## src/rtl/usb_pkg.sv

```systemverilog
// Shared USB 2.0 PHY-control encodings for the host-side and device-side chirp negotiators.
package usb_pkg;

  typedef enum logic [1:0] {
    LsSe0 = 2'b00,
    LsJ   = 2'b01,
    LsK   = 2'b10,
    LsSe1 = 2'b11
  } line_state_e;

  typedef enum logic [1:0] {
    OpNormal     = 2'b00,
    OpNonDriving = 2'b01,
    OpNoBitStuff = 2'b10
  } op_mode_e;

  typedef enum logic [1:0] {
    XcvrHs = 2'b00,
    XcvrFs = 2'b01,
    XcvrLs = 2'b10
  } xcvr_select_e;

  localparam logic [7:0] ChirpKData = 8'h00;
  localparam logic [7:0] ChirpJData = 8'hFF;

  // Device-side negotiator timing, in 60 MHz cycles.
  localparam int unsigned DevChirpKMinCycles    = 60000;
  localparam int unsigned DevHostChirpDetCycles = 150;
  localparam int unsigned DevHostChirpPairs     = 3;

  typedef enum logic [2:0] {
    StIdle,
    StResetSe0,
    StWaitKEnd,
    StHostK,
    StHostJ,
    StHsDone,
    StFsDone
  } host_chirp_state_e;

  typedef struct packed {
    logic [1:0] xcvr_select;
    logic       term_select;
    logic [1:0] op_mode;
    logic       tx_valid;
    logic [7:0] tx_data;
    logic       reset_active;
    logic       hs_enabled;
    logic       negotiation_done;
  } phy_ctrl_t;

  localparam phy_ctrl_t PhyCtrlFs = '{
    xcvr_select:      XcvrFs,
    term_select:      1'b1,
    op_mode:          OpNormal,
    tx_valid:         1'b0,
    tx_data:          8'h00,
    reset_active:     1'b0,
    hs_enabled:       1'b0,
    negotiation_done: 1'b0
  };

endpackage

```

## src/rtl/usb_hs_host_chirp.sv

```systemverilog
// Host-side high-speed detection handshake: drives bus reset, detects the device chirp K and
// answers with K-J chirp pairs until the reset window closes.
module usb_hs_host_chirp
  import usb_pkg::*;
#(
  parameter int unsigned RESET_CYCLES     = 600000,
  parameter int unsigned CHIRP_DET_CYCLES = 150,
  parameter int unsigned CHIRP_CYCLES     = 3000
) (
  input  logic       clk,
  input  logic       rst_n,
  input  logic       enable,
  input  logic       port_reset,
  input  logic       force_fs,
  input  logic [1:0] line_state,
  output logic [1:0] xcvr_select,
  output logic       term_select,
  output logic [1:0] op_mode,
  output logic       tx_valid,
  output logic [7:0] tx_data,
  output logic       reset_active,
  output logic       hs_enabled,
  output logic       negotiation_done,
  output logic [7:0] chirp_pairs
);

  localparam int unsigned CntW = $clog2(RESET_CYCLES + 1);
  typedef logic [CntW-1:0] cnt_t;

  host_chirp_state_e state_q, state_d;
  cnt_t              timer_q, timer_d;
  cnt_t              dur_q, dur_d;
  logic [7:0]        pairs_q, pairs_d;
  phy_ctrl_t         ctrl_q, ctrl_d;
  logic [7:0]        chirp_pairs_q;

  logic in_reset_states;
  logic timer_done;
  logic timer_sat;
  logic dur_last;
  logic k_seen;
  logic line_k;

  assign in_reset_states = state_q inside {StResetSe0, StWaitKEnd, StHostK, StHostJ};
  // "Done" counts the current cycle, so the reset window spans exactly RESET_CYCLES cycles.
  assign timer_done = (32'(timer_q) + 32'd1) >= RESET_CYCLES;
  assign timer_sat  = 32'(timer_q) >= RESET_CYCLES;
  assign dur_last   = (32'(dur_q) + 32'd1) >= CHIRP_CYCLES;
  assign k_seen     = (32'(dur_q) + 32'd1) >= CHIRP_DET_CYCLES;
  assign line_k     = line_state == LsK;

  always_ff @(posedge clk or negedge rst_n) begin
    if (!rst_n) begin
      state_q <= StIdle;
    end else begin
      state_q <= state_d;
    end
  end

  always_comb begin
    state_d = state_q;
    if (!enable) begin
      state_d = StIdle;
    end else begin
      case (state_q)
        StIdle, StHsDone, StFsDone: begin
          if (port_reset) state_d = StResetSe0;
        end
        StResetSe0: begin
          if (timer_done) begin
            state_d = StFsDone;
          end else if (line_k && k_seen && !force_fs) begin
            state_d = StWaitKEnd;
          end
        end
        StWaitKEnd: begin
          if (timer_done) begin
            state_d = StFsDone;
          end else if (line_state == LsSe0) begin
            state_d = StHostK;
          end
        end
        StHostK: begin
          if (dur_last) state_d = StHostJ;
        end
        StHostJ: begin
          if (dur_last) state_d = timer_done ? StHsDone : StHostK;
        end
        default: state_d = StIdle;
      endcase
    end
  end

  // In RESET_SE0 the duration counter doubles as the consecutive-K run length.
  always_comb begin
    timer_d = timer_q;
    dur_d   = dur_q;
    pairs_d = pairs_q;
    if (!enable) begin
      timer_d = '0;
      dur_d   = '0;
      pairs_d = '0;
    end else begin
      if (state_d == StResetSe0 && state_q != StResetSe0) begin
        timer_d = '0;
      end else if (in_reset_states && !timer_sat) begin
        timer_d = timer_q + 1'b1;
      end

      if (state_d != state_q) begin
        dur_d = '0;
      end else if (state_q == StResetSe0) begin
        dur_d = line_k ? dur_q + 1'b1 : '0;
      end else if (state_q inside {StHostK, StHostJ}) begin
        dur_d = dur_q + 1'b1;
      end

      if (state_q == StHostJ && dur_last && pairs_q != 8'hFF) begin
        pairs_d = pairs_q + 8'd1;
      end
    end
  end

  always_ff @(posedge clk or negedge rst_n) begin
    if (!rst_n) begin
      timer_q <= '0;
      dur_q   <= '0;
      pairs_q <= '0;
    end else begin
      timer_q <= timer_d;
      dur_q   <= dur_d;
      pairs_q <= pairs_d;
    end
  end

  always_comb begin
    ctrl_d = PhyCtrlFs;
    case (state_q)
      StIdle: ctrl_d = PhyCtrlFs;
      StFsDone: ctrl_d.negotiation_done = 1'b1;
      StResetSe0, StWaitKEnd, StHostK, StHostJ: begin
        ctrl_d.xcvr_select  = XcvrHs;
        ctrl_d.term_select  = 1'b0;
        ctrl_d.op_mode      = OpNoBitStuff;
        ctrl_d.reset_active = 1'b1;
        if (state_q == StHostK) begin
          ctrl_d.tx_valid = 1'b1;
          ctrl_d.tx_data  = ChirpKData;
        end else if (state_q == StHostJ) begin
          ctrl_d.tx_valid = 1'b1;
          ctrl_d.tx_data  = ChirpJData;
        end
      end
      StHsDone: begin
        ctrl_d.xcvr_select      = XcvrHs;
        ctrl_d.term_select      = 1'b0;
        ctrl_d.hs_enabled       = 1'b1;
        ctrl_d.negotiation_done = 1'b1;
      end
      default: ctrl_d = PhyCtrlFs;
    endcase
  end

  always_ff @(posedge clk or negedge rst_n) begin
    if (!rst_n) begin
      ctrl_q        <= PhyCtrlFs;
      chirp_pairs_q <= '0;
    end else begin
      ctrl_q        <= ctrl_d;
      chirp_pairs_q <= pairs_q;
    end
  end

  assign xcvr_select      = ctrl_q.xcvr_select;
  assign term_select      = ctrl_q.term_select;
  assign op_mode          = ctrl_q.op_mode;
  assign tx_valid         = ctrl_q.tx_valid;
  assign tx_data          = ctrl_q.tx_data;
  assign reset_active     = ctrl_q.reset_active;
  assign hs_enabled       = ctrl_q.hs_enabled;
  assign negotiation_done = ctrl_q.negotiation_done;
  assign chirp_pairs      = chirp_pairs_q;

endmodule

```

## config.mk

```make
export PLATFORM = ihp-sg13g2
export DESIGN_NAME = usb_hs_host_chirp
export DESIGN_NICKNAME = d
export VERILOG_FILES = /design/src/rtl/usb_pkg.sv /design/src/rtl/usb_hs_host_chirp.sv
export SDC_FILE = /design/constraint.sdc
export NUM_CORES = 1
export LEC_CHECK = 0
export BUFFER_PORTS_ARGS = -buffer_cell sg13g2_buf_1
export CORE_ASPECT_RATIO = 2
export CORE_MARGIN = 20
export CORE_UTILIZATION = 30
export CTS_CLUSTER_DIAMETER = 50
export DETAILED_ROUTE_END_ITERATION = 10
export GPL_TIMING_DRIVEN = 0
export MAX_ROUTING_LAYER = Metal4
export PLACE_DENSITY = 0.49
export SLEW_MARGIN = 20
export SYNTH_ARGS = -nofsm -noshare
export SYNTH_HDL_FRONTEND = slang
export SYNTH_SLANG_ARGS = --single-unit
```

## constraint.sdc

```tcl
create_clock -name clk -period 4.7 [get_ports clk]
set_input_delay 0.705 -clock clk [delete_from_list [all_inputs] [get_ports clk]]
set_output_delay 0.705 -clock clk [all_outputs]
set_load 0.1 [all_outputs]
```

Word-level counts from Yosys, hierarchy flattened
Cells that the tools add are included.
{"block": "totals", "ff_bits": 76, "input_bits": 7, "output_inout_bits": 25, "wordCells": 78}
{"block": "classes", "n_addsub": 5, "magnitude_cmp": 4, "eq_ne": 14, "muxes": 26, "n_reduce_logical": 16}
{"op": "2-to-1 mux 20 bit", "n": 8}
{"op": "adder 20 x 1 -> 21 bit, second input constant", "n": 2}
{"op": "adder 20 x 1 -> 20 bit, second input constant", "n": 2}
{"op": "greater-or-equal comparator 32 x 12 -> 1 bit, second input constant", "n": 1}
{"op": "2-to-1 mux 3 bit", "n": 9}
{"op": "greater-or-equal comparator 21 x 20 -> 1 bit, second input constant", "n": 1}
{"op": "greater-or-equal comparator 21 x 8 -> 1 bit, second input constant", "n": 1}
{"op": "greater-or-equal comparator 20 bit, second input constant", "n": 1}
{"op": "2-to-1 mux 9 bit", "n": 2}
{"op": "2-to-1 mux 8 bit", "n": 2}
{"op": "case mux 3 bit (5 select lines)", "n": 1}
{"op": "2-to-1 mux 12 bit", "n": 1}
{"op": "== test 3 bit, second input constant", "n": 3}
{"op": "adder 8 x 1 -> 8 bit, second input constant", "n": 1}
{"op": "!= test 8 bit, second input constant", "n": 1}
{"op": "== test 3 x 1 -> 1 bit, second input constant", "n": 2}
{"op": "== test 3 x 2 -> 1 bit, second input constant", "n": 2}
{"op": "logical AND 1 bit", "n": 6}
{"op": "!= test 3 x 1 -> 1 bit, second input constant", "n": 2}
{"op": "OR reduction 5 bit", "n": 1}
{"op": "!= test 4 x 1 -> 1 bit, second input constant", "n": 1}
{"op": "nonzero test 4 bit", "n": 1}
{"op": "OR reduction 4 bit", "n": 1}
{"op": "logical NOT 3 bit", "n": 1}
{"op": "10 further kinds", "n": 12}

Logic depth before layout (Yosys ltp)
Gate-level depths: netlist of the first run.
{"block": "logic_depth", "depth_word": 12, "ltp_mapped": 12}

Least setup slack after synthesis of the first run
Ideal clock, no wire load.
{"block": "synth_timing", "kind": "in2reg", "startpoint": "input port line_state[0]", "endpoint": "register dur_q[1]", "arrival_time_ns": 1.540, "required_time_ns": 4.562, "setup_slack_ns": 3.021, "path_stages": 9, "n_path_buf": 3, "cell_sequence": "nand2b_1 -> a21oi_1 -> a21o_1 -> buf_1 -> and3_1 -> buf_2 -> buf_8 -> nand3b_1 -> a221oi_1"}
{"block": "synth_between", "elab_chain_len": 10, "elab_cells_between_ends": 16, "cone_classes": "eq/ne: 3; mux: 10; reduce/logical: 3"}
{"element": "from (decl)", "line_no": "usb_hs_host_chirp.sv:15", "source": "input logic [1:0] line_state,"}
{"element": "== test 2 bit", "line_no": "usb_hs_host_chirp.sv:50", "source": "assign line_k = line_state == LsK;"}
{"element": "logical AND 1 bit (2 in series)", "line_no": "usb_hs_host_chirp.sv:72", "source": "end else if (line_k && k_seen && !force_fs) begin"}
{"element": "2-to-1 mux 3 bit", "line_no": "usb_hs_host_chirp.sv:72"}
{"element": "2-to-1 mux 3 bit", "line_no": "usb_hs_host_chirp.sv:70", "source": "if (timer_done) begin"}
{"element": "case mux 3 bit (5 select lines)", "line_no": "usb_hs_host_chirp.sv:65", "source": "case (state_q)"}
{"element": "2-to-1 mux 3 bit", "line_no": "usb_hs_host_chirp.sv:62", "source": "if (!enable) begin"}
{"element": "!= test 3 bit", "line_no": "usb_hs_host_chirp.sv:110", "source": "if (state_d != state_q) begin"}
{"element": "2-to-1 mux 20 bit", "line_no": "usb_hs_host_chirp.sv:110"}
{"element": "2-to-1 mux 20 bit", "line_no": "usb_hs_host_chirp.sv:99", "source": "if (!enable) begin"}
{"element": "to (signal assigned)", "line_no": "usb_hs_host_chirp.sv:131", "source": "dur_q <= dur_d;"}
{"element": "to (decl)", "line_no": "usb_hs_host_chirp.sv:32", "source": "cnt_t dur_q, dur_d;"}
Parallel ways exist; a longest one is shown, timed or not.
A chain may end at the register's enable or synchronous reset.

Worst setup path in the final report of the first run
{"block": "layout_timing", "startpoint": "register dur_q[11]", "endpoint": "register dur_q[14]"}
{"block": "layout_between", "elab_chain_len": 11, "elab_cells_between_ends": 19, "cone_classes": "add/sub: 2; order compare: 2; eq/ne: 2; mux: 11; reduce/logical: 2"}
{"element": "adder 20 x 1 -> 21 bit", "line_no": "usb_hs_host_chirp.sv:48, usb_hs_host_chirp.sv:49"}
{"element": "greater-or-equal comparator 21 x 8 -> 1 bit", "line_no": "usb_hs_host_chirp.sv:49", "source": "assign k_seen = (32'(dur_q) + 32'd1) >= CHIRP_DET_CYCLES;"}
{"element": "logical AND 1 bit (2 in series)", "line_no": "usb_hs_host_chirp.sv:72"}
{"element": "2-to-1 mux 3 bit", "line_no": "usb_hs_host_chirp.sv:72"}
{"element": "2-to-1 mux 3 bit", "line_no": "usb_hs_host_chirp.sv:70"}
{"element": "case mux 3 bit (5 select lines)", "line_no": "usb_hs_host_chirp.sv:65"}
{"element": "2-to-1 mux 3 bit", "line_no": "usb_hs_host_chirp.sv:62"}
{"element": "!= test 3 bit", "line_no": "usb_hs_host_chirp.sv:110"}
{"element": "2-to-1 mux 20 bit", "line_no": "usb_hs_host_chirp.sv:110"}
{"element": "2-to-1 mux 20 bit", "line_no": "usb_hs_host_chirp.sv:99"}
Parallel ways exist; a longest one is shown, timed or not. The select of a mux whose other input is x is not followed.

==> results of run 1 <==
[routing by layer]
metal	part of all wire, %	up-vias	global-route usage (%)
Metal3	31	143	6.55
Metal1	-	1862	-
Metal4	8.2	0	0.230
Metal2	60	1686	17.7
Metal5	0	-	-
[state kept, by name, indices dropped and copies added, names as in the netlist]
register and cells:
negotiation_done 1, timer_q 20, xcvr_select 1, op_mode 1
dur_q 20, state_q 3, hs_enabled 1, chirp_pairs 8
tx_data 1, pairs_q 8, tx_valid 1
[worst paths after layout]
kind                                             to  slack (ns)  cells after the start
setup reg to reg              dur_q[14]$_DFFE_PN0P_        2.45                     12
min in group asynchronous      hs_enabled$_DFF_PN0_        0.85                      2
hold / removal             chirp_pairs[7]$_DFF_PN0_        0.23                      0
setup / recovery              dur_q[14]$_DFFE_PN0P_        2.45                     12
hold reg to reg            chirp_pairs[7]$_DFF_PN0_        0.23                      0
max in group asynchronous    pairs_q[3]$_DFFE_PN0P_        3.36                      4
[final cells by class]
cell class                 count  area, sq um  share of cell area, %
clock buffer                  17          749                   8.83
sequential                    65         3180                   37.5
inverter                      22          120                   1.41
clock inverter                15         81.6                  0.962
timing repair buffer          61          443                   5.21
buffer                        56          546                   6.43
multi-input combinational    330         3350                   39.5
tie                            2         14.5                  0.171
[layout by cell type (no fill, tap or decap), types with 3 or more instances in the layout]
cell type,n
a22oi_1,5
xor2_1,7
nor2b_1,6
nand2_1,37
a221oi_1,21
nand4_1,15
and4_1,10
buf_16,16
and2_1,22
nand2b_1,7
or4_1,3
buf_1,91
dfrbpq_1,65
nand3_1,15
o21ai_1,26
or2_1,3
buf_8,4
buf_2,14
buf_4,9
nor4_1,18
a21o_1,6
xnor2_1,20
a21oi_1,12
nor2b_2,5
nor3_1,20
nor2_1,56
and3_1,6
inv_1,37
[power by group]
part / total [W] / switching [W] / internal, W
Sequential: 0.000753 / 0.00000139 / 0.000752
Clock: 0.000735 / 0.000215 / 0.000518
Combinational: 0.0000718 / 0.0000506 / 0.0000212
[cell families (layout without fill, tap and decap cells)]
| family | count (synthesis) | after routing | share of synthesized area, % |
|---|---|---|---|
| compound gates | 70 | 70 | 10.8 |
| xor+xnor | 27 | 27 | 5.44 |
| buf+inv | 78 | 171 | 9.24 |
| flops | 65 | 65 | 44.2 |
| mux | 1 | 1 | 0.252 |
| other cells | 1 | 2 | 0.101 |
| simple gates | 232 | 232 | 30.0 |
[stage by stage]
| stage | power [W] | cells | area (sq um) |
|---|---|---|---|
| finish | 0.00156 | 568 | 8490 |
| global placement | 0.000828 | 504 | 7430 |
| detailed placement | 0.000833 | 536 | 7660 |
| CTS | 0.00158 | 568 | 8490 |
| floorplan | 0.000804 | 475 | 7220 |
| global route | 0.00161 | 568 | 8490 |
==> summary.txt, run 1 <==
status - finished, violations left
failing checks - max-fanout violations
drt wl/cell - 28.1 um
Setup CP Type - reg2reg
share of layout cells above drive strength 1 - 9.33%
WP data arrival - 2.40 ns
Synth Register Bits - 65
Layout area overhead - 17.8%
initial antenna violation count - 0
die area - 0.0388 sq mm
syn_area_per_cell - 15.2 sq um
vias in the first global route - 3,450
Final setup viols - 0
DR iter-0 viols - 238
Final Slew Violations - 0
Hold Startpoint - pairs_q[7]$_DFFE_PN0P_
Worst Path Required - 4.85 ns
max-fanout violation count - 1
Critical path buffers and inverters - 6
fin crit share - 47.9%
Min Hold Slack - 0.228 ns
Metal4 WL - 1300 um
Worst-Margin Slew - 0.432 ns
chip height - 259 um
CTS Hold Bufs - 0
Final min period - 2.25 ns
core area - 0.0236 sq mm
# Taps - 0
Worst-Skew Late Latency - 0.30 ns
clock root buffer - buf_8
Post-CTS Setup Repair Bufs - 0
die extent in x - 150 um
total track usage - 8.04%
startpoint types - register
Rel. slew slack - 82.8%
skew final - 0.0163 ns
FP Rows - 57
synthesized area - 0.00721 sq mm
nets@finish - 562
Critical Path Sink Type - register
Final Util - 36.0%
Setup TNS - 0 ns
family with the most delay on the worst path - buffers and inverters
maximum VDD drop - 0.00213 V
final worst slack - 2.45 ns
number of max-cap violations - 0
pin count of the biggest net entering global routing - 17
# IOs - 32
Num CTS Buffers - 17
clk sink count - 65
wire length on Metal2 - 9650 um
post_cts resized - 0
H-tree depth - 4
dpl ws - 2.35 ns
worst setup path start - dur_q[11]$_DFFE_PN0P_
CTS max path bufs - 2
first-pass GRT wire length - 24,500 um
Seq/Total Area, Yosys - 44.2%
top cell type's share of synthesized area - 44.2%
# diodes - 0
Post-DP HPWL - 13,000 um
Port Buffer Count - 29
Gate Count Post-Synth - 474
Initial Util - 30.6%
Pwr Density - 184 mW/mm^2
Ys Warns - 1
top-count cell post-synth - dfrbpq_1
Metal3 wire len - 5030 um
crit-path cells - buf_4, buf_1, nand4_1, a221oi_1, buf_2, o21ai_1, a221oi_1, nand4_1, buf_4, buf_4, buf_1, a221oi_1
final WL - 16,000 um
Vias/cell - 6.50
fmax - 444 MHz
First-pass DRT Iterations - 4
LEAKAGE - 978 nW
RR Startpoint - dur_q[11]$_DFFE_PN0P_
GP Congestion - 0.574
Hold Vio Cnt, Final - 0
Yosys top cell by area - dfrbpq_1
Largest stage delay, worst path - 0.33 ns
Netlist cell types - 34
worst-path fanout max - 8
Post-route DRC - 0
Synth top cells by count - 65 x dfrbpq_1, 56 x nor2_1, 37 x nand2_1
Min-Delay Path Class - reg2reg
top_reg_cell synth - dfrbpq_1
gr ovfl total - 0
fill count - 1,553
RSZ-0062 raised after global routing - no
ranking of synthesized cells by area - dfrbpq_1 44%, nor2_1 5.6%, a221oi_1 4.2%, xnor2_1 4.0%, nand2_1 3.7%
Clock Pin Slew Worst Setup and Hold Paths - 0.03 ns
CTS tree - built
vias - 3,691
Slowest cell on crit path - a221oi_1
antenna viol nets, final - 0
Note: power is estimated with default switching activity, not from simulation.
==> run 2, diff against run 1 <==
==> constraint.sdc (replaced) <==
create_clock -name clk -period 2.36 [get_ports clk]
set_input_delay 0.354 -clock clk [delete_from_list [all_inputs] [get_ports clk]]
set_output_delay 0.354 -clock clk [all_outputs]
set_load 0.1 [all_outputs]
==> run 2 against run 1 <==
The run still ends with max-fanout violations unresolved; combinational power up 100%; clock power increased by 99%; clock skew about the same; cell area rose by 0.30%; power is 99% higher; maximum frequency grew 5.1%; cell count up 0.53%; sequential cell count is the same; core utilization is 0.11 points higher; first-iteration DRC count shrank 2.9%; critical path type unchanged; critical endpoint is now dur_q[12]$_DFFE_PN0P_; largest cell class unchanged.
==> summary.txt, run 2 (synthesis results as in run 1) <==
nets@finish - 565 (was 562)
vias - 3,718 (was 3,691)
Worst Path Required - 2.53 ns (was 4.85 ns)
First-pass DRT Iterations - 4 (unchanged)
R2R Setup Slk - 0.22 ns (was 2.45 ns)
die extent in x - 150 um (unchanged)
clock root buffer - buf_8 (unchanged)
Sw Ratio - 17.2% (was 17.1%)
fin cells - 571 (was 568)
final WL - 16,000 um (about the same)
Comb power frac - 4.6% (about the same)
worst-path fanout max - 8 (unchanged)
DR iter-0 viols - 231 (was 238)
Hold Path Sink - chirp_pairs[7]$_DFF_PN0_ (unchanged)
chip height - 259 um (unchanged)
first-pass GRT wire length - 24,500 um (unchanged)
Clock Pin Slew Worst Setup and Hold Paths - 0.03 ns (about the same)
number of max-cap violations - 0 (unchanged)
Layout area overhead - 18.1% (was 17.8%)
Setup CP Type - reg2reg (unchanged)
most used cell, CP - buf_2
Post-DP HPWL - 13,000 um (unchanged)
skew final - 0.0163 ns (about the same)
pin count of the biggest net entering global routing - 17 (unchanged)
placed cell count - 536 (unchanged)
Final setup viols - 0 (unchanged)
GP Congestion - 0.574 (unchanged)
FF-to-FF path depth - 13 (was 12)
RR Startpoint - dur_q[11]$_DFFE_PN0P_ (unchanged)
clk sink count - 65 (unchanged)
H-tree depth - 4 (unchanged)
vias in the first global route - 3,450 (unchanged)
gr ovfl total - 0 (unchanged)
Port Buffer Count - 29 (unchanged)
CTS max path bufs - 2 (unchanged)
drt wl/cell - 28.1 um (about the same)
share of layout cells above drive strength 1 - 9.63% (was 9.33%)
core area - 0.0236 sq mm (unchanged)
Critical Path Sink Type - register (unchanged)
FF-to-FF End - dur_q[12]$_DFFE_PN0P_ (was dur_q[14]$_DFFE_PN0P_)
fmax - 467 MHz (was 444 MHz)
startpoint types - register (unchanged)
Num CTS Buffers - 17 (unchanged)
initial antenna violation count - 0 (unchanged)
Rel. slew slack - 82.8% (unchanged)
Post-route DRC - 0 (unchanged)
RSZ-0062 raised after global routing - no (unchanged)
Initial Util - 30.6% (unchanged)
Largest stage delay, worst path - 0.27 ns (was 0.33 ns)
antenna viol nets, final - 0 (unchanged)
die area - 0.0388 sq mm (unchanged)
CTS tree - built (unchanged)
Final Slew Violations - 0 (unchanged)
crit-path cells - buf_4, buf_1, nand4_1, a221oi_1, buf_2, o21ai_1, or4_1, and3_1, buf_2, buf_8, buf_2, a221oi_1, nor2b_2 (was buf_4, buf_1, nand4_1, a221oi_1, buf_2, o21ai_1, a221oi_1, nand4_1, buf_4, buf_4, buf_1, a221oi_1)
Setup TNS - 0 ns (unchanged)
sw power - 0.000535 W (was 0.000267 W)
# diodes - 0 (unchanged)
maximum VDD drop - 0.00434 V (was 0.00213 V)
fin crit share - 90.8% (was 47.9%)
WP data arrival - 2.31 ns (was 2.40 ns)
Final min period - 2.14 ns (was 2.25 ns)
failing checks - max-fanout violations (unchanged)
fill count - 1,551 (was 1,553)
LEAKAGE - 977 nW (was 978 nW)
Pint - 0.00257 W (was 0.00129 W)
Sequential Power Share - 48.3% (about the same)
status - finished, violations left (unchanged)
commonest cells after routing, fill and taps aside - 92 x buf_1, 65 x dfrbpq_1, 56 x nor2_1, 37 x inv_1, 37 x nand2_1 (was 91 x buf_1, 65 x dfrbpq_1, 56 x nor2_1, 37 x inv_1, 37 x nand2_1)
total track usage - 8.04% (unchanged)
max-fanout violation count - 1 (unchanged)
commonest non-fill, non-tap cell in the layout - buf_1 (unchanged)
Worst-Margin Slew - 0.432 ns (unchanged)
# Taps - 0 (unchanged)
# IOs - 32 (unchanged)
Hold Vio Cnt, Final - 0 (unchanged)
Vias/cell - 6.51 (was 6.50)
largest registers - dur_q: 20 flops, timer_q: 20 flops (unchanged)
Pwr Density - 365 mW/mm^2 (was 184 mW/mm^2)
FP Rows - 57 (unchanged)
WHS Path Cells - 0 (unchanged)
Clk pwr share - 47.1% (about the same)
Worst-Skew Late Latency - 0.30 ns (about the same)
Min-Delay Path Class - reg2reg (unchanged)
Hold Startpoint - pairs_q[7]$_DFFE_PN0P_ (unchanged)
Slowest cell on crit path - or4_1 (was a221oi_1)
## run 2: cell types whose count changed in the layout (fill, tap and decap cells not counted)
cell	delta
buf_1	+1
buf_2	+2
## run 2: worst max path at each step
stage	from	slack [ns]	cells after the start	endpoint
floorplan	dur_q[0]$_DFFE_PN0P_	0.80	12	dur_q[11]$_DFFE_PN0P_
global placement	rst_n	0.07	1	dur_q[8]$_DFFE_PN0P_
detailed placement	dur_q[11]$_DFFE_PN0P_	0.11	13	dur_q[11]$_DFFE_PN0P_
CTS	dur_q[11]$_DFFE_PN0P_	0.10	13	dur_q[11]$_DFFE_PN0P_
global route	dur_q[11]$_DFFE_PN0P_	0.02	13	dur_q[7]$_DFFE_PN0P_
finish	dur_q[11]$_DFFE_PN0P_	0.22	13	dur_q[12]$_DFFE_PN0P_
## run 2: final cells by class
class	instances	area, sq um	area share, %
Buffer	56	546	6.41
Clock buffer	17	749	8.80
Clock inverter	15	81.6	0.959
Inverter	22	120	1.41
Multi-Input combinational cell	330	3350	39.4
Sequential cell	65	3180	37.4
Tie cell	2	14.5	0.170
Timing Repair Buffer	64	468	5.50
## run 2: metal layers
| layer | vias up | wire length [um] | GRT usage, % |
|---|---|---|---|
| Metal5 | - | 0 | - |
| Metal4 | 0 | 988 | 0.230 |
| Metal3 | 158 | 5070 | 6.55 |
| Metal2 | 1694 | 9990 | 17.7 |
| Metal1 | 1866 | - | - |
## run 2: stage by stage
step	cell area [sq um]	worst slack [ns]	power (W)	util [%]	hold WS, ns
floorplan	7220	0.798	0.00160	-	0.201
detailed placement	7660	0.110	0.00166	32.5	0.227
finish	8510	0.217	0.00311	36.1	0.228
global route	8510	0.0221	0.00320	36.1	0.227
CTS	8490	0.102	0.00314	36.0	0.231
global placement	7430	0.0709	0.00165	31.5	0.225
## run 2: worst max-delay path: cells and delay by family (launching register included)
family,cells,cell delay [ns]
buffers and inverters,6,0.69
AND/OR/NAND/NOR,4,0.68
AO/OA/AOI/OAI,3,0.47
flip-flops,1,0.17
## run 2: power by group through the flow
stage               registers (W)  clock network (W)  logic [W]
floorplan                 0.00152                  0  0.0000824
detailed placement        0.00151                  0   0.000146
global route              0.00150            0.00154   0.000158
finish                    0.00150            0.00146   0.000144
global placement          0.00152                  0   0.000131
CTS                       0.00150            0.00149   0.000146
## run 2: what timing repair did
| item | in CTS | in global routing |
|---|---|---|
| setup buffers | 0 | 3 |
| hold buffers | 0 | 0 |
| setup endpoints to repair | 0 | 17 |
| gates resized for setup | 0 | 1 |
